This design was run with a modified .lib file in place of the original IHP SG13G2 PDK's. Gate delays, capacitances and power were changed (see the excerpt below), so these are not the results of the original IHP SG13G2. The PDK's .lef, .gds and wire RC files are unchanged.

===== src/rtl/tamaquar_button_ctrl.sv =====
// Key front-end for the TamaQuar pet FSM: 2-flop sync, debounce, active-low press pulses, short/long select decode.
// Optional auto-repeat on feed/heal while held is built when TAMAQUAR_AUTO_REPEAT_EN is defined.
module tamaquar_button_ctrl #(
    parameter int DEB_CYCLES    = 1000000,
    parameter int LONG_CYCLES   = 100000000,
    parameter int REPEAT_CYCLES = 25000000
) (
    input  logic clk,
    input  logic rst,
    input  logic btn_feed_n,
    input  logic btn_light_n,
    input  logic btn_echo_n,
    input  logic btn_heal_n,
    input  logic btn_sel_n,
    output logic feeding1,
    output logic light_out1,
    output logic echo_sig1,
    output logic healing1,
    output logic change_state1,
    output logic test1,
    output logic sel_long
);
    localparam int NKEY = 5;
    localparam int SEL  = 4;
    localparam int DW   = $clog2(DEB_CYCLES + 1);
    localparam int LW   = $clog2(LONG_CYCLES + 1);
    localparam logic [DW-1:0] DEB_MAX  = DW'(DEB_CYCLES - 1);
    localparam logic [LW-1:0] LONG_MAX = LW'(LONG_CYCLES - 1);

    typedef enum logic [1:0] {
        IDLE,
        PRESS_WAIT,
        HELD,
        RELEASE_WAIT
    } deb_state_t;

    logic [NKEY-1:0] key_raw;
    logic [NKEY-1:0] sync_a;
    logic [NKEY-1:0] sync_b;
    deb_state_t      state     [NKEY];
    deb_state_t      state_nxt [NKEY];
    logic [DW-1:0]   cnt       [NKEY];
    logic [DW-1:0]   cnt_nxt   [NKEY];
    logic [NKEY-1:0] press_acc;
    logic [NKEY-1:0] rel_acc;
    logic [NKEY-1:0] key_down;
    logic [3:0]      rep_fire;
    logic [3:0]      key_pulse_n;
    logic [LW-1:0]   hold_cnt;

    assign key_raw = {btn_sel_n, btn_heal_n, btn_echo_n, btn_light_n, btn_feed_n};

    always_ff @(posedge clk) begin
        if (!rst) begin
            sync_a <= '1;
            sync_b <= '1;
            for (int k = 0; k < NKEY; k++) begin
                state[k] <= IDLE;
                cnt[k]   <= '0;
            end
        end else begin
            sync_a <= key_raw;
            sync_b <= sync_a;
            for (int k = 0; k < NKEY; k++) begin
                state[k] <= state_nxt[k];
                cnt[k]   <= cnt_nxt[k];
            end
        end
    end

    // Counters stop at DEB_MAX because reaching it always leaves the wait state.
    always_comb begin
        press_acc = '0;
        rel_acc   = '0;
        key_down  = '0;
        for (int k = 0; k < NKEY; k++) begin
            state_nxt[k] = state[k];
            cnt_nxt[k]   = cnt[k];
            key_down[k]  = (state[k] == HELD) || (state[k] == RELEASE_WAIT);
            case (state[k])
                IDLE: begin
                    if (!sync_b[k]) begin
                        state_nxt[k] = PRESS_WAIT;
                        cnt_nxt[k]   = '0;
                    end
                end
                PRESS_WAIT: begin
                    if (sync_b[k]) begin
                        state_nxt[k] = IDLE;
                    end else if (cnt[k] == DEB_MAX) begin
                        state_nxt[k] = HELD;
                        press_acc[k] = 1'b1;
                    end else begin
                        cnt_nxt[k] = cnt[k] + DW'(1);
                    end
                end
                HELD: begin
                    if (sync_b[k]) begin
                        state_nxt[k] = RELEASE_WAIT;
                        cnt_nxt[k]   = '0;
                    end
                end
                RELEASE_WAIT: begin
                    if (!sync_b[k]) begin
                        state_nxt[k] = HELD;
                    end else if (cnt[k] == DEB_MAX) begin
                        state_nxt[k] = IDLE;
                        rel_acc[k]   = 1'b1;
                    end else begin
                        cnt_nxt[k] = cnt[k] + DW'(1);
                    end
                end
                default: begin
                    state_nxt[k] = IDLE;
                end
            endcase
        end
    end

`ifdef TAMAQUAR_AUTO_REPEAT_EN
    localparam int RPW = $clog2(REPEAT_CYCLES + 1);
    localparam logic [RPW-1:0] REP_MAX  = RPW'(REPEAT_CYCLES - 1);
    localparam logic [3:0]     REP_KEYS = 4'b1001;

    logic [RPW-1:0] rep_cnt [4];

    // Period restarts from every pulse; a release glitch at the period boundary skips that repeat.
    always_ff @(posedge clk) begin
        if (!rst) begin
            for (int k = 0; k < 4; k++) rep_cnt[k] <= '0;
        end else begin
            for (int k = 0; k < 4; k++) begin
                if (press_acc[k]) begin
                    rep_cnt[k] <= '0;
                end else if (key_down[k] && !rel_acc[k]) begin
                    rep_cnt[k] <= (rep_cnt[k] == REP_MAX) ? '0 : rep_cnt[k] + RPW'(1);
                end
            end
        end
    end

    always_comb begin
        rep_fire = '0;
        for (int k = 0; k < 4; k++) begin
            rep_fire[k] = REP_KEYS[k] && key_down[k] && !rel_acc[k] && !sync_b[k]
                          && (rep_cnt[k] == REP_MAX);
        end
    end
`else
    assign rep_fire = '0;
`endif

    always_ff @(posedge clk) begin
        if (!rst) begin
            key_pulse_n <= '1;
        end else begin
            key_pulse_n <= ~(press_acc[3:0] | rep_fire);
        end
    end

    assign feeding1   = key_pulse_n[0];
    assign light_out1 = key_pulse_n[1];
    assign echo_sig1  = key_pulse_n[2];
    assign healing1   = key_pulse_n[3];

    // A long press owns its release: change_state1 only fires if test1 never did.
    always_ff @(posedge clk) begin
        if (!rst) begin
            hold_cnt      <= '0;
            sel_long      <= 1'b0;
            change_state1 <= 1'b1;
            test1         <= 1'b1;
        end else begin
            change_state1 <= 1'b1;
            test1         <= 1'b1;
            if (press_acc[SEL]) begin
                hold_cnt <= '0;
            end else if (rel_acc[SEL]) begin
                change_state1 <= sel_long;
                sel_long      <= 1'b0;
            end else if (key_down[SEL] && !sel_long) begin
                if (hold_cnt == LONG_MAX) begin
                    test1    <= 1'b0;
                    sel_long <= 1'b1;
                end else begin
                    hold_cnt <= hold_cnt + LW'(1);
                end
            end
        end
    end

endmodule


===== config.mk =====
export PLATFORM = ihp-sg13g2
export DESIGN_NAME = tamaquar_button_ctrl
export DESIGN_NICKNAME = d
export VERILOG_FILES = /design/src/rtl/tamaquar_button_ctrl.sv
export SDC_FILE = /design/constraint.sdc
export NUM_CORES = 1
export LEC_CHECK = 0
export BUFFER_PORTS_ARGS = -buffer_cell sg13g2_buf_2
export CAP_MARGIN = 20
export CORE_MARGIN = 20
export CORE_UTILIZATION = 52
export CTS_BUF_LIST = sg13g2_buf_8
export DETAILED_ROUTE_END_ITERATION = 8
export LIB_FILES = /design/modified/sg13g2_stdcell_typ_1p20V_25C.lib
export PLACE_DENSITY = 0.73
export SLEW_MARGIN = 20
export SYNTH_ARGS = -nofsm -noshare
export SYNTH_HDL_FRONTEND = slang
export SYNTH_SLANG_ARGS = --single-unit

===== constraint.sdc =====
create_clock -name clk -period 1.4 [get_ports clk]
set_input_delay 0.21 -clock clk [delete_from_list [all_inputs] [get_ports clk]]
set_output_delay 0.21 -clock clk [all_outputs]
set_load 0.02 [all_outputs]

===== ihp-sg13g2_excerpts/config.mk =====
# Excerpt of ihp-sg13g2/config.mk
# A value set with ?= is a default, which the design's own settings replace.
export DONT_USE_CELLS += \
sg13g2_lgcp_1 \
sg13g2_sighold \
sg13g2_slgcp_1 \
sg13g2_dfrbp_2
export MIN_ROUTING_LAYER    ?= Metal2
export MAX_ROUTING_LAYER    ?= Metal5

===== ihp-sg13g2_excerpts/tech.lef =====
# Excerpt of ihp-sg13g2/lef/sg13g2_tech.lef
LAYER Metal2
  TYPE ROUTING ;
  DIRECTION VERTICAL ;
  PITCH 0.48 ;
  WIDTH 0.20 ;
END Metal2
LAYER Metal3
  TYPE ROUTING ;
  DIRECTION HORIZONTAL ;
  PITCH 0.42 ;
  WIDTH 0.20 ;
END Metal3
LAYER Metal4
  TYPE ROUTING ;
  DIRECTION VERTICAL ;
  PITCH 0.48 ;
  WIDTH 0.20 ;
END Metal4
LAYER Metal5
  TYPE ROUTING ;
  DIRECTION HORIZONTAL ;
  PITCH 0.42 ;
  WIDTH 0.20 ;
END Metal5
# Excerpt of ihp-sg13g2/lef/sg13g2_stdcell.lef
SITE CoreSite
  CLASS CORE ;
  SIZE 0.48 BY 3.78 ;
END CoreSite

===== ihp-sg13g2_excerpts/setRC.tcl =====
# Excerpt of ihp-sg13g2/setRC.tcl
# Resistance in kohm and capacitance in pF, per um of wire. Final timing uses extracted values instead.
set_layer_rc -layer Metal2 -resistance 2.53519E-03 -capacitance 1.69121E-04
set_layer_rc -layer Metal3 -resistance 1.54329E-03 -capacitance 1.82832E-04
set_layer_rc -layer Metal4 -resistance 6.31424E-04 -capacitance 1.66454E-04
set_layer_rc -layer Metal5 -resistance 6.84051E-04 -capacitance 8.57431E-05
set_wire_rc -signal -resistance 2.07259E-03 -capacitance 1.73072E-04
set_wire_rc -clock -resistance 2.48603E-03 -capacitance 1.44812E-04

===== ihp-sg13g2_excerpts/modified/cells.lib =====
/* modified .lib: these are not the original PDK's values */
/* An excerpt, not the whole library; the values are the modified ones that the flow read. Cells:
   for some kinds of gate, the type with the most total area after synthesis of the first run. Some
   cells of the worst setup path after synthesis of the first run are included. Some of that path's
   arcs have their delay table, with only the index points near the path's slews and loads. Further
   tables are examples, with their first few index points only. Other cells, attributes and tables
   are omitted. */
/* /design/modified/sg13g2_stdcell_typ_1p20V_25C.lib (modified) */
library (sg13g2_stdcell_typ_1p20V_25C) {
  delay_model : table_lookup;
  capacitive_load_unit (1,pf);
  leakage_power_unit : "1pW";
  time_unit : "1ns";
  voltage_unit : "1V";
  input_threshold_pct_fall : 50;
  input_threshold_pct_rise : 50;
  nom_voltage : 1.2;
  output_threshold_pct_fall : 50;
  output_threshold_pct_rise : 50;
  slew_lower_threshold_pct_fall : 20;
  slew_lower_threshold_pct_rise : 20;
  slew_upper_threshold_pct_fall : 80;
  slew_upper_threshold_pct_rise : 80;
  power_lut_template (POWER_7x7ds1) {
    variable_1 : input_transition_time;
    variable_2 : total_output_net_capacitance;
  }
  lu_table_template (TIMING_DELAY_7x7ds1) {
    variable_1 : input_net_transition;
    variable_2 : total_output_net_capacitance;
  }
  power_lut_template (passive_POWER_7x1ds1) {
    variable_1 : input_transition_time;
  }
  cell (sg13g2_a21oi_1) {
    area : 9.072;
    cell_leakage_power : 147.675;
    pin (Y) {
      direction : "output";
      function : "!((A1*A2)+B1)";
      max_capacitance : 0.3;
      timing () {
        related_pin : "A1";
        timing_sense : negative_unate;
        timing_type : combinational;
        cell_rise (TIMING_DELAY_7x7ds1) {
          index_1 ("0.0186, 0.0966, 0.174");
          index_2 ("0.001, 0.0234, 0.039");
          values ( \
            "0.0375282, 0.142962, 0.214989", \
            "0.0581182, 0.16893, 0.241295", \
            "0.0693893, 0.190762, 0.264048" \
          );
        }
      }
    }
    pin (A1) {
      direction : "input";
      capacitance : 0.00286322;
    }
    pin (A2) {
      direction : "input";
      capacitance : 0.00289702;
    }
    pin (B1) {
      direction : "input";
      capacitance : 0.00273438;
    }
  }
  cell (sg13g2_and2_1) {
    area : 9.072;
    cell_leakage_power : 172.013;
    pin (X) {
      direction : "output";
      function : "(A*B)";
      max_capacitance : 0.3;
      timing () {
        related_pin : "A";
        timing_sense : positive_unate;
        timing_type : combinational;
        cell_rise (TIMING_DELAY_7x7ds1) {
          index_1 ("0.0186, 0.0966, 0.174");
          index_2 ("0.001, 0.0234, 0.039");
          values ( \
            "0.0709383, 0.144538, 0.1913", \
            "0.105381, 0.180022, 0.226703", \
            "0.127984, 0.203509, 0.250431" \
          );
        }
      }
    }
    pin (A) {
      direction : "input";
      capacitance : 0.00274596;
    }
    pin (B) {
      direction : "input";
      capacitance : 0.00273901;
    }
  }
  cell (sg13g2_buf_1) {
    area : 7.2576;
    cell_leakage_power : 114.73;
    pin (X) {
      direction : "output";
      function : "A";
      max_capacitance : 0.3;
    }
    pin (A) {
      direction : "input";
      capacitance : 0.00230866;
    }
  }
  cell (sg13g2_buf_16) {
    area : 45.36;
    pin (X) {
      direction : "output";
      function : "A";
      max_capacitance : 4.8;
      timing () {
        related_pin : "A";
        timing_sense : positive_unate;
        timing_type : combinational;
        cell_rise (TIMING_DELAY_7x7ds1) {
          index_1 ("0.0186, 0.0966, 0.174");
          index_2 ("0.001, 0.3744");
          values ( \
            "0.0537308, 0.124744", \
            "0.0898656, 0.162025", \
            "0.113305, 0.1874" \
          );
        }
      }
    }
    pin (A) {
      direction : "input";
      capacitance : 0.0173909;
    }
  }
  cell (sg13g2_buf_4) {
    area : 14.5152;
    pin (X) {
      direction : "output";
      function : "A";
      max_capacitance : 1.2;
      timing () {
        related_pin : "A";
        timing_sense : positive_unate;
        timing_type : combinational;
        cell_fall (TIMING_DELAY_7x7ds1) {
          index_1 ("0.0186, 0.0966, 0.174");
          index_2 ("0.001, 0.0936, 0.156");
          values ( \
            "0.0599468, 0.12158, 0.155577", \
            "0.0958513, 0.158453, 0.1926", \
            "0.119544, 0.184148, 0.218265" \
          );
        }
      }
    }
    pin (A) {
      direction : "input";
      capacitance : 0.00377619;
    }
  }
  cell (sg13g2_dfrbpq_1) {
    area : 48.9888;
    cell_leakage_power : 423.728;
    pin (Q) {
      direction : "output";
      function : "IQ";
      max_capacitance : 0.3;
      timing () {
        related_pin : "CLK";
        timing_sense : non_unate;
        timing_type : rising_edge;
        cell_rise (TIMING_DELAY_7x7ds1) {
          index_1 ("0.0186, 0.0966, 0.174");
          index_2 ("0.001, 0.0234");
          values ( \
            "0.114108, 0.161736", \
            "0.141535, 0.189582", \
            "0.160273, 0.208232" \
          );
        }
      }
    }
    pin (CLK) {
      direction : "input";
      capacitance : 0.00354519;
      internal_power () {
        rise_power (passive_POWER_7x1ds1) {
          index_1 ("0.0186, 0.0966");
          values ( \
            "0.0142504, 0.013752" \
          );
        }
      }
    }
    pin (D) {
      direction : "input";
      capacitance : 0.00181711;
    }
    pin (RESET_B) {
      direction : "input";
      capacitance : 0.00651092;
    }
    ff (IQ,IQN) {
      clear : "RESET_B'";
      clocked_on : "CLK";
      next_state : "D";
    }
  }
  cell (sg13g2_inv_1) {
    area : 5.4432;
    cell_leakage_power : 91.9847;
    pin (Y) {
      direction : "output";
      function : "!(A)";
      max_capacitance : 0.3;
      timing () {
        related_pin : "A";
        timing_sense : negative_unate;
        timing_type : combinational;
        cell_rise (TIMING_DELAY_7x7ds1) {
          index_1 ("0.0186, 0.0966, 0.174");
          index_2 ("0.001, 0.0234");
          values ( \
            "0.0170687, 0.0704644", \
            "0.0330617, 0.105725", \
            "0.0410512, 0.133655" \
          );
        }
      }
    }
    pin (A) {
      direction : "input";
      capacitance : 0.00346961;
    }
  }
  cell (sg13g2_mux2_1) {
    area : 18.144;
    cell_leakage_power : 174.901;
    pin (X) {
      direction : "output";
      function : "(!S*A0)+(S*A1)";
      max_capacitance : 0.3;
      timing () {
        related_pin : "A0";
        timing_sense : positive_unate;
        timing_type : combinational;
        cell_rise (TIMING_DELAY_7x7ds1) {
          index_1 ("0.0186, 0.0966");
          index_2 ("0.001, 0.0234, 0.039");
          values ( \
            "0.0762072, 0.144328, 0.187146", \
            "0.110464, 0.178905, 0.221816" \
          );
        }
      }
    }
    pin (A0) {
      direction : "input";
      capacitance : 0.00272494;
    }
    pin (A1) {
      direction : "input";
      capacitance : 0.00282692;
    }
    pin (S) {
      direction : "input";
      capacitance : 0.0049493;
    }
  }
  cell (sg13g2_nand4_1) {
    area : 10.8864;
    cell_leakage_power : 71.426;
    pin (Y) {
      direction : "output";
      function : "!(A*B*C*D)";
      max_capacitance : 0.3;
      timing () {
        related_pin : "C";
        timing_sense : negative_unate;
        timing_type : combinational;
        cell_fall (TIMING_DELAY_7x7ds1) {
          index_1 ("0.0186, 0.0966");
          index_2 ("0.001, 0.0234");
          values ( \
            "0.0586004, 0.190264", \
            "0.0775816, 0.212455" \
          );
        }
      }
    }
    pin (A) {
      direction : "input";
      capacitance : 0.00318684;
    }
    pin (B) {
      direction : "input";
      capacitance : 0.00334148;
    }
    pin (C) {
      direction : "input";
      capacitance : 0.00336227;
    }
    pin (D) {
      direction : "input";
      capacitance : 0.00332927;
    }
  }
  cell (sg13g2_nor2_1) {
    area : 7.2576;
    cell_leakage_power : 93.7036;
    pin (Y) {
      direction : "output";
      function : "!(A+B)";
      max_capacitance : 0.3;
      internal_power () {
        related_pin : "B";
        rise_power (POWER_7x7ds1) {
          index_1 ("0.0186, 0.0966");
          index_2 ("0.001, 0.0234, 0.039");
          values ( \
            "0.00249055, 0.00295639, 0.00295918", \
            "0.00239755, 0.00267397, 0.00271358" \
          );
        }
      }
    }
    pin (A) {
      direction : "input";
      capacitance : 0.00416573;
    }
    pin (B) {
      direction : "input";
      capacitance : 0.00399911;
    }
  }
  cell (sg13g2_nor2_2) {
    area : 10.8864;
    pin (Y) {
      direction : "output";
      function : "!(A+B)";
      max_capacitance : 0.3;
      timing () {
        related_pin : "A";
        timing_sense : negative_unate;
        timing_type : combinational;
        cell_rise (TIMING_DELAY_7x7ds1) {
          index_1 ("0.0186, 0.0966");
          index_2 ("0.001, 0.0234");
          values ( \
            "0.0409704, 0.110451", \
            "0.0652372, 0.142374" \
          );
        }
      }
    }
    pin (A) {
      direction : "input";
      capacitance : 0.00795055;
    }
    pin (B) {
      direction : "input";
      capacitance : 0.00767792;
    }
  }
  cell (sg13g2_o21ai_1) {
    area : 9.072;
    cell_leakage_power : 130.439;
    pin (Y) {
      direction : "output";
      function : "!((A1+A2)*B1)";
      max_capacitance : 0.3;
      timing () {
        related_pin : "A2";
        timing_sense : negative_unate;
        timing_type : combinational;
        cell_fall (TIMING_DELAY_7x7ds1) {
          index_1 ("0.0186, 0.0966, 0.174");
          index_2 ("0.001, 0.0234");
          values ( \
            "0.0408953, 0.13902", \
            "0.0650682, 0.175491", \
            "0.0782822, 0.205558" \
          );
        }
      }
    }
    pin (A1) {
      direction : "input";
      capacitance : 0.00407958;
    }
    pin (A2) {
      direction : "input";
      capacitance : 0.00404213;
    }
    pin (B1) {
      direction : "input";
      capacitance : 0.00388365;
    }
  }
  cell (sg13g2_or3_1) {
    area : 12.7008;
    cell_leakage_power : 120.704;
    pin (X) {
      direction : "output";
      function : "(A+B+C)";
      max_capacitance : 0.3;
      timing () {
        related_pin : "A";
        timing_sense : positive_unate;
        timing_type : combinational;
        cell_rise (TIMING_DELAY_7x7ds1) {
          index_1 ("0.0186, 0.0966");
          index_2 ("0.001, 0.0234, 0.039");
          values ( \
            "0.0600375, 0.122943, 0.163594", \
            "0.0980611, 0.161334, 0.201947" \
          );
        }
      }
    }
    pin (A) {
      direction : "input";
      capacitance : 0.00360598;
    }
    pin (B) {
      direction : "input";
      capacitance : 0.00351341;
    }
    pin (C) {
      direction : "input";
      capacitance : 0.00334028;
    }
  }
  cell (sg13g2_tiehi) {
    area : 7.2576;
    cell_leakage_power : 47.6142;
    pin (L_HI) {
      direction : "output";
      function : "1";
    }
  }
  cell (sg13g2_xnor2_1) {
    area : 14.5152;
    cell_leakage_power : 218.139;
    pin (Y) {
      direction : "output";
      function : "!(A^B)";
      max_capacitance : 0.3;
      timing () {
        related_pin : "A";
        timing_sense : non_unate;
        timing_type : combinational;
        cell_rise (TIMING_DELAY_7x7ds1) {
          index_1 ("0.0186, 0.0966");
          index_2 ("0.001, 0.0234");
          values ( \
            "0.0571159, 0.195736", \
            "0.0860347, 0.229512" \
          );
        }
      }
      internal_power () {
        related_pin : "B";
        rise_power (POWER_7x7ds1) {
          index_1 ("0.0186, 0.0966");
          index_2 ("0.001, 0.0234, 0.039");
          values ( \
            "0.00715919, 0.00712944, 0.00696702", \
            "0.00685572, 0.00699761, 0.00696313" \
          );
        }
      }
    }
    pin (A) {
      direction : "input";
      capacitance : 0.0059591;
    }
    pin (B) {
      direction : "input";
      capacitance : 0.00539361;
    }
  }
}

Results with the modified .lib:
Word-level counts from Yosys, hierarchy flattened

Memories as Yosys holds them, arrays and structs flattened.
Index checks and enable logic that the tools add are counted.
W data, S select, Z words.

$add $sub $neg: 6
Equal/unequal tests: 21
Multiplexer cells: 98
Bitwise logic cells: 16
Reductions and logical operators: 15

Operators by type and width:

| cell                    | count |
|---|---|
| $mux W20                | 30 |
| $pmux W20 S4            | 5 |
| $add A20 B1 Y20 const B | 5 |
| $eq A20 B20 Y1 const B  | 5 |
| $mux W2                 | 35 |
| $pmux W2 S4             | 5 |
| $add A27 B1 Y27 const B | 1 |
| $eq A27 B27 Y1 const B  | 1 |
| $mux W1                 | 23 |
| $eq A2 B2 Y1 const B    | 10 |
| $eq A2 B1 Y1 const B    | 5 |
| $logic_not A2 Y1        | 5 |
| $or A1 B1 Y1            | 10 |
| $reduce_and A3 Y1       | 2 |
| $not A1 Y1              | 5 |
| $not A4 Y4              | 1 |
| $reduce_bool A2 Y1      | 2 |
| $reduce_or A4 Y1        | 1 |
| $reduce_or A3 Y1        | 1 |
| $reduce_or A2 Y1        | 1 |
| $logic_and A1 B1 Y1     | 1 |
| $logic_not A1 Y1        | 1 |
| $logic_or A1 B1 Y1      | 1 |

Register bits after elaboration: 44
RAM bits: 110
Input bits: 7
Output and inout port bits: 7
Word-level logic and storage cells: 165
Memories kept: 2

Memory list:

| memory | depth | bits a word | rd ports | clocked after Yosys merged registers in | write ports | RTL line | text |
|---|---|---|---|---|---|---|---|
| cnt    | 5     | 20          | 5        | 0                                       | 5           | 42       | `logic [DW-1:0] cnt [NKEY];` |
| state  | 5     | 2           | 5        | 0                                       | 5           | 40       | `deb_state_t state [NKEY];` |

Longest topological paths before layout

Gate-level depths: netlist of the first run.
An unclocked memory read counts as a cell.

Depth after elaboration: 7
Mapped depth: 10
Depth with buffers taken out: 6

Least setup slack after synthesis of the first run

Ideal clock, no wire load.

Path kind: reg-to-reg
From: memory state[0][2] in the netlist's numbering
To: memory cnt[0][35] in the netlist's numbering
Setup time: 0.090 ns
Arrival time: 1.311 ns
Data required time: 1.310 ns
Path slack: 0.000 ns
Stages on the path, launching flop included: 11
Buffers on the path: 4
Clock period less this slack: 1.400 ns
Cell sequence: dfrbpq_1 > buf_16 > nor2b_2 > nand4_1 > nor4_2 > nand2b_1 > buf_8 > o21ai_1 > buf_4 > buf_16 > nor2_2

RTL lines:

| element     | RTL line |
|---|---|
| from (decl) | 40 |
| to (decl)   | 42 |

The excerpt's cells in the synthesized netlist of the first run

Cells by type:

| library cell     | count | total area (um^2) |
|---|---|---|
| dfrbpq_1         | 154   | 7,544.3 |
| nor2_1           | 141   | 1,023.3 |
| xnor2_1          | 54    | 783.8 |
| nand4_1          | 46    | 500.8 |
| buf_1            | 35    | 254.0 |
| and2_1           | 24    | 217.7 |
| inv_1            | 39    | 212.3 |
| o21ai_1          | 23    | 208.7 |
| a21oi_1          | 22    | 199.6 |
| or3_1            | 10    | 127.0 |
| buf_4            | 7     | 101.6 |
| nor2_2           | 9     | 98.0 |
| buf_16           | 2     | 90.7 |
| mux2_1           | 5     | 90.7 |
| tiehi            | 1     | 7.3 |
| other types (20) | 287   | 3,095.1 |
| all cells        | 859   | 14,554.9 |

Slew, load and delay along the worst setup path after synthesis of the first run

Ideal clock, no wire load.

Path kind: reg-to-reg
Launch clock arrival: 0.0000 ns

Arcs:

| library cell | arc      | edges        | slew at the input (ns) | load (pF) | cell delay (ns) |
|---|---|---|---|---|---|
| dfrbpq_1     | CLK to Q | rise to rise | 0.0000                 | 0.0177    | 0.1430 |
| buf_16       | A to X   | rise to rise | 0.0593                 | 0.0281    | 0.0778 |
| nor2b_2      | B_N to Y | rise to rise | 0.0220                 | 0.0035    | 0.0910 |
| nand4_1      | C to Y   | rise to fall | 0.0410                 | 0.0121    | 0.1295 |
| nor4_2       | B to Y   | fall to rise | 0.1250                 | 0.0382    | 0.3779 |
| nand2b_1     | A_N to Y | rise to rise | 0.3916                 | 0.0089    | 0.1249 |
| buf_8        | A to X   | rise to rise | 0.0497                 | 0.0297    | 0.0790 |
| o21ai_1      | A2 to Y  | rise to fall | 0.0284                 | 0.0036    | 0.0556 |
| buf_4        | A to X   | fall to fall | 0.0435                 | 0.0419    | 0.0988 |
| buf_16       | A to X   | fall to fall | 0.0448                 | 0.0797    | 0.0861 |
| nor2_2       | A to Y   | fall to rise | 0.0302                 | 0.0018    | 0.0471 |

Arrival time: 1.3107 ns
Data required time: 1.3102 ns
Path slack: -0.0005 ns

Results with the modified .lib:
==> results of run 1 <==
==> flip-flops by register name (all words and copies together) (netlist names) <==
register and flops:
sel_long 1, state 10, sync_b 5, test1 1, key_pulse_n 4, change_state1 1, sync_a 5, hold_cnt 27
cnt 100
==> kinds of logic (layout without fill, tap and decap cells) <==
family,after synthesis,in the layout,share of synthesized area [%]
and+or+nand+nor,448,448,28.1
muxes,5,5,0.623
xor gates and xnor gates,104,104,10.4
AOI/OAI and AO/OA,56,56,3.69
buffers and inverters,91,177,5.32
DFF,154,154,51.8
other,1,154,0.0499
==> final timing paths <==
kind,depth (start not counted),slack (ns),end
worst max-delay path,7,0.1,cnt[0][38]$_SDFFE_PN0P_
worst min-delay path,2,0.05,sync_a[2]$_SDFF_PN1_
worst max register to register,7,0.1,cnt[0][38]$_SDFFE_PN0P_
worst min register to register,1,0.19,sync_b[1]$_SDFF_PN1_
==> area by class of cell <==
class	count	area, µm²	share of cell area (%)
Sequential cell	154	7540	44.3
Multi-Input combinational cell	613	6280	36.8
Clock buffer	49	1160	6.78
Tie cell	154	1120	6.56
Timing Repair Buffer	83	699	4.10
Inverter	39	212	1.25
Clock inverter	6	32.7	0.192
==> placed cells by master, fill, tap and decap left out, types with 10 or more instances in the layout <==
cell,instances
inv_1,45
or3_1,10
dfrbpq_1,154
nor2_1,140
nor2b_1,10
o21ai_1,23
xor2_1,50
nand4_1,46
nor2_2,10
nor3_1,36
nand2_1,47
nor4_1,25
tiehi,154
nand3_1,36
and2_1,24
xnor2_1,54
buf_2,23
a21oi_1,22
nand2b_1,21
buf_8,51
buf_1,55
==> synth_stat cells (3+ instances only) <==
| cell type | number | share of area, % |
|---|---|---|
| buf_8 | 3 | 0.49 |
| a21oi_1 | 22 | 1.4 |
| nor4_2 | 5 | 0.75 |
| a22oi_1 | 6 | 0.45 |
| and4_1 | 8 | 0.80 |
| or2_1 | 9 | 0.56 |
| dfrbpq_1 | 154 | 52 |
| inv_1 | 39 | 1.5 |
| or4_1 | 3 | 0.30 |
| nand4_1 | 46 | 3.4 |
| a21o_1 | 5 | 0.44 |
| nor2b_1 | 10 | 0.62 |
| nand2b_1 | 21 | 1.3 |
| nor2_1 | 141 | 7.0 |
| or3_1 | 10 | 0.87 |
| xor2_1 | 50 | 5.0 |
| nand3_1 | 36 | 2.2 |
| nor4_1 | 29 | 2.2 |
| o21ai_1 | 23 | 1.4 |
| and3_1 | 7 | 0.61 |
| xnor2_1 | 54 | 5.4 |
| nor3_1 | 36 | 2.2 |
| nor2_2 | 9 | 0.67 |
| buf_1 | 35 | 1.7 |
| mux2_1 | 5 | 0.62 |
| nand2_1 | 47 | 2.3 |
| buf_4 | 7 | 0.70 |
| and2_1 | 24 | 1.5 |
| buf_2 | 5 | 0.31 |
==> what timing repair did <==
action | 4_1_cts | 5_1_grt
setup buffers | 0 | 2
endpoints found under the setup margin | 0 | 20
gates resized for setup | 0 | 5
==> metrics by stage <==
stage | setup slack, ns | power [W] | std cells | hold slack [ns]
floorplan | 0.0395 | 0.00789 | 1012 | 0.184
global placement | 0.125 | 0.00793 | 1041 | 0.185
detailed placement | 0.0958 | 0.00793 | 1041 | 0.188
CTS | 0.0839 | 0.0119 | 1096 | 0.0210
global route | 0.000724 | 0.0122 | 1098 | 0.00703
finish | 0.0982 | 0.0119 | 1098 | 0.0451
==> power breakdown <==
group / internal (W) / switching, W
clock network: 0.00250 / 0.00148
registers: 0.00766 / 0.0000111
logic: 0.0000532 / 0.000153
total: 0.0102 / 0.00165
==> critical path, cell delays in order, from the launching register on <==
cell and delay [ns]:
dfrbpq_1 0.17, xnor2_1 0.23, nand3_1 0.16, nor4_1 0.20, buf_1 0.15, nand4_1 0.11, xor2_1 0.14, nor2_2 0.06
==> per-layer routing <==
metal   wire length (µm)  up-vias  global-route usage (%)
Metal5                 0        -                       0
Metal4               408        0                  0.0835
Metal3              8530       99                    10.1
Metal2             10800     2530                    16.3
Metal1                 -     3327                       -
==> results.tsv, run 1 <==
metric	value	unit
outcome	finished with violations	
violations	max-fanout violations	
max_slew_margin	85.5	%
criticalPathCategory	reg -> reg	
max_freq	768	MHz
worstSetupEndpointType	flip-flop	
fin_crit	1.30	ns
ys_seq_area_share	51.8	%
grt_usage	6.44	%
cts_made_buffers	49	
grt.overflow.total	0	
clk_pin_slew	0.03	ns
hpwlAfterDp	14100	µm
cp_max_fo	5	
synthCells	859	
drc	0	
cts_tree	built	
startpoint	state[0][3]$_SDFFE_PN0P_	
via_per_inst	5.42	
insertion_delay	0.30	ns
die_x	207	µm
synth_top_flop_cell	dfrbpq_1	
finalSetupViolCount	0	
initialDrtViolationCount	315	
drt_pass1_iterations	4	
reg2reg_from	state[0][3]$_SDFFE_PN0P_	
postSynthAreaPerCell	16.9	µm²
placementRows	43	
netlist_area	0.0146	mm²
place_congestion	0.467	
die_h	207	µm
synth_seq_cells	154	
ys_types	35	
hold_violations	0	
tightest_slew	0.365	ns
ioPinCount	14	
rsz0062_at_grt	false	
io_buffers	13	
fp.coreArea	0.0272	mm²
grt_pass1_wl	33600	µm
worst_ep_arrival_time	1.51	ns
die-area	0.0430	mm²
fin_worst_skew	0.00637	ns
cts_sinks	154	
start_util	53.6	%
fin_area	0.0170	mm²
cp-start-kind	flip-flop	
area_growth	17.1	%
drv_fanout	1	
hold_buffers	0	
vias	5956	
antenna_found_initial	0	
drt-wirelength-per-cell	18.0	µm
ir_drop	0.00775	V
fin_crit_sh	93.0	%
drive_above_1_share	9.20	%
min_from	btn_echo_n	
cts_root_buf	buf_8	
nets	1101	
critPathRequiredTime	1.61	ns
pwr_density_cell	696	mW/mm²
cap_viol_max_count	0	
final.setup.tns	0	ns
tap_cells	0	
drv_slew	0	
htree_levels	5	
p_leak	610	nW
dpl_cell_area	0.0158	mm²
fillers	1386	
final_antenna_net_count	0	
hold_class	in -> reg	
antenna_cells	0	
clk_path_buf_depth	3	
fin_util	62.8	%
yosys_warnings	3	
grt_pass1_vias	5982	
finalWirelength	19800	µm
grt_max_degree	17	
(Power assumes the default switching activity.)
==> run 2: changes to the inputs <==
Settings changed: HOLD_SLACK_MARGIN from default to 0.06.
Results with the modified .lib:
==> run 2 against run 1 <==
- the run still ends with max-fanout violations unresolved
- power barely moved
- sequential share of layout area fell by 0.21 points
- global-route usage barely moved
- first-iteration DRC count rose by 7.0%
- routed wire length rose by 0.29%
- via count rose by 0.20%
- critical path type unchanged
- critical endpoint unchanged
==> results.tsv, run 2 (synthesized netlist as in run 1, its figures left out) <==
metric	value	unit	change
fin_cells	1103		+0.46%
critPathSlowestCell	xnor2_1		
grt_pass1_wl	33600	µm	+0.19%
reg2reg_depth	7		unchanged
pwr_density_cell	693	mW/mm²	-0.39%
grt.overflow.total	0		unchanged
metal3_length	8540	µm	about the same
cp-start-kind	flip-flop		
grt_pass1_vias	5995		+0.22%
drt-wirelength-per-cell	18.0	µm	-0.16%
die-area	0.0430	mm²	unchanged
fin_util	63.1	%	+0.30 points
finalWirelength	19800	µm	+0.29%
final_antenna_net_count	0		unchanged
reg2reg_from	state[0][3]$_SDFFE_PN0P_		
ir_drop	0.00775	V	about the same
cts_root_buf	buf_8		
antenna_cells	0		unchanged
criticalPathCategory	reg -> reg		
regMostFlops	cnt		
whs	0.192	ns	+0.147 ns
dp.cells	1041		unchanged
die_h	207	µm	unchanged
htree_levels	5		unchanged
rsz0062_at_grt	false		
ioPinCount	14		unchanged
outcome	finished with violations		
worst-path-buf-inv	1		unchanged
finalSetupViolCount	0		unchanged
start_util	53.6	%	unchanged
crit_end	cnt[0][38]$_SDFFE_PN0P_		
cap_viol_max_count	0		unchanged
drv_slew	0		unchanged
drive_above_1_share	9.16	%	-0.042 points
cp_max_fo	5		unchanged
final_cell_mix	dfrbpq_1, tiehi, nor2_1		
via_per_inst	5.41		-0.25%
area_growth	17.6	%	
vias	5968		+0.20%
wirelength_metal2	10900	µm	+0.71%
drt_pass1_iterations	4		unchanged
worstSetupEndpointType	flip-flop		
clk_pin_slew	0.03	ns	about the same
metal4_length	381	µm	-6.6%
hold_class	reg -> reg		
clk_path_buf_depth	3		unchanged
r2r_setup_slack	0.08	ns	about the same
cts_made_buffers	49		unchanged
max_slew_margin	85.5	%	about the same
worst_ep_arrival_time	1.52	ns	about the same
tap_cells	0		unchanged
placementRows	43		unchanged
fp.coreArea	0.0272	mm²	unchanged
largest_reg_flops	100		unchanged
reg_top3	cnt: 100 flops, hold_cnt: 27 flops, state: 10 flops		
p_total	0.0119	W	about the same
drv_fanout	1		unchanged
path_cells	xnor2_1 > nand3_1 > nor4_1 > buf_1 > nand4_1 > xor2_1 > nor2_2		
hold_violations	0		unchanged
place_congestion	0.467		unchanged
r2r-end	cnt[0][38]$_SDFFE_PN0P_		
grt_usage	6.44	%	+0.0069 points
violations	max-fanout violations		
p_leak	608	nW	-0.35%
cts_tree	built		
max_freq	760	MHz	-1.1%
grt_max_degree	17		unchanged
io_buffers	13		unchanged
fin_crit	1.32	ns	+0.0144 ns
initialDrtViolationCount	337		+7.0%
fin_worst_skew	0.00628	ns	-0.0000876 ns
cp_num_cells	7		unchanged
fin_crit_sh	94.0	%	+1.0 points
cpLargestDelayFamily	simple AND/OR/NAND/NOR gates		
insertion_delay	0.30	ns	about the same
tightest_slew	0.365	ns	-0.00000787 ns
critPathRequiredTime	1.61	ns	about the same
nets	1106		+0.45%
final.setup.tns	0	ns	unchanged
cts_sinks	154		unchanged
antenna_found_initial	0		unchanged
die_x	207	µm	unchanged
max_stage_delay	0.23	ns	about the same
drc	0		unchanged
hpwlAfterDp	14100	µm	unchanged
startpoint	state[0][3]$_SDFFE_PN0P_		
run 2: changes by cell type in the layout (fill, tap and decap cells not counted):
cell / delta
dlygate4sd3_1: +5
run 2: layer usage:
metal,share of wire (%),track usage [%]
Metal2,55,16.3
Metal5,0,0
Metal3,43,10.1
Metal4,1.9,0.0835
run 2: metrics by stage:
| stage | setup slack [ns] | instance area, µm² |
|---|---|---|
| global placement | 0.125 | 15800 |
| finish | 0.0839 | 17100 |
| CTS | 0.0839 | 17000 |
| global route | 0.000724 | 17100 |
| floorplan | 0.0395 | 15700 |
| detailed placement | 0.0958 | 15800 |
run 2: where the power goes:
part	internal, W	switching (W)
Combinational	0.0000604	0.000155
Sequential	0.00766	0.0000111
Clock	0.00250	0.00149
Total	0.0102	0.00165
run 2: what timing repair did:
item                       4_1_cts  5_1_grt
hold endpoints to repair         4        1
setup endpoints to repair        0       20
hold buffers                     4        1
setup buffers                    0        2
gates resized for setup          0        5
run 2: how the worst min path moves through the flow:
stage                     depth (start not counted)            startpoint                    to
after floorplan                                   1  sync_a[0]$_SDFF_PN1_  sync_b[0]$_SDFF_PN1_
after global routing                              1  sync_a[4]$_SDFF_PN1_  sync_b[4]$_SDFF_PN1_
after CTS                                         2            btn_feed_n  sync_a[0]$_SDFF_PN1_
final                                             1  sync_a[1]$_SDFF_PN1_  sync_b[1]$_SDFF_PN1_
after detailed placement                          1  sync_a[1]$_SDFF_PN1_  sync_b[1]$_SDFF_PN1_
after global placement                            1  sync_a[4]$_SDFF_PN1_  sync_b[4]$_SDFF_PN1_
run 2: worst reg2reg max path: cells and delay by family, from the launching register on:
kind / cells / stage delay [ns]
buf+inv: 1 / 0.15
flops: 1 / 0.17
xor+xnor: 2 / 0.37
simple gates: 4 / 0.54
run 2: layout make-up:
cell class / instances / area (µm²)
tie: 154 / 1120
timing repair buffer: 88 / 780
multi-input combinational: 613 / 6280
clock buffer: 49 / 1160
clock inverter: 6 / 32.7
fill: 1381 / 10000
inverter: 39 / 212
sequential: 154 / 7540
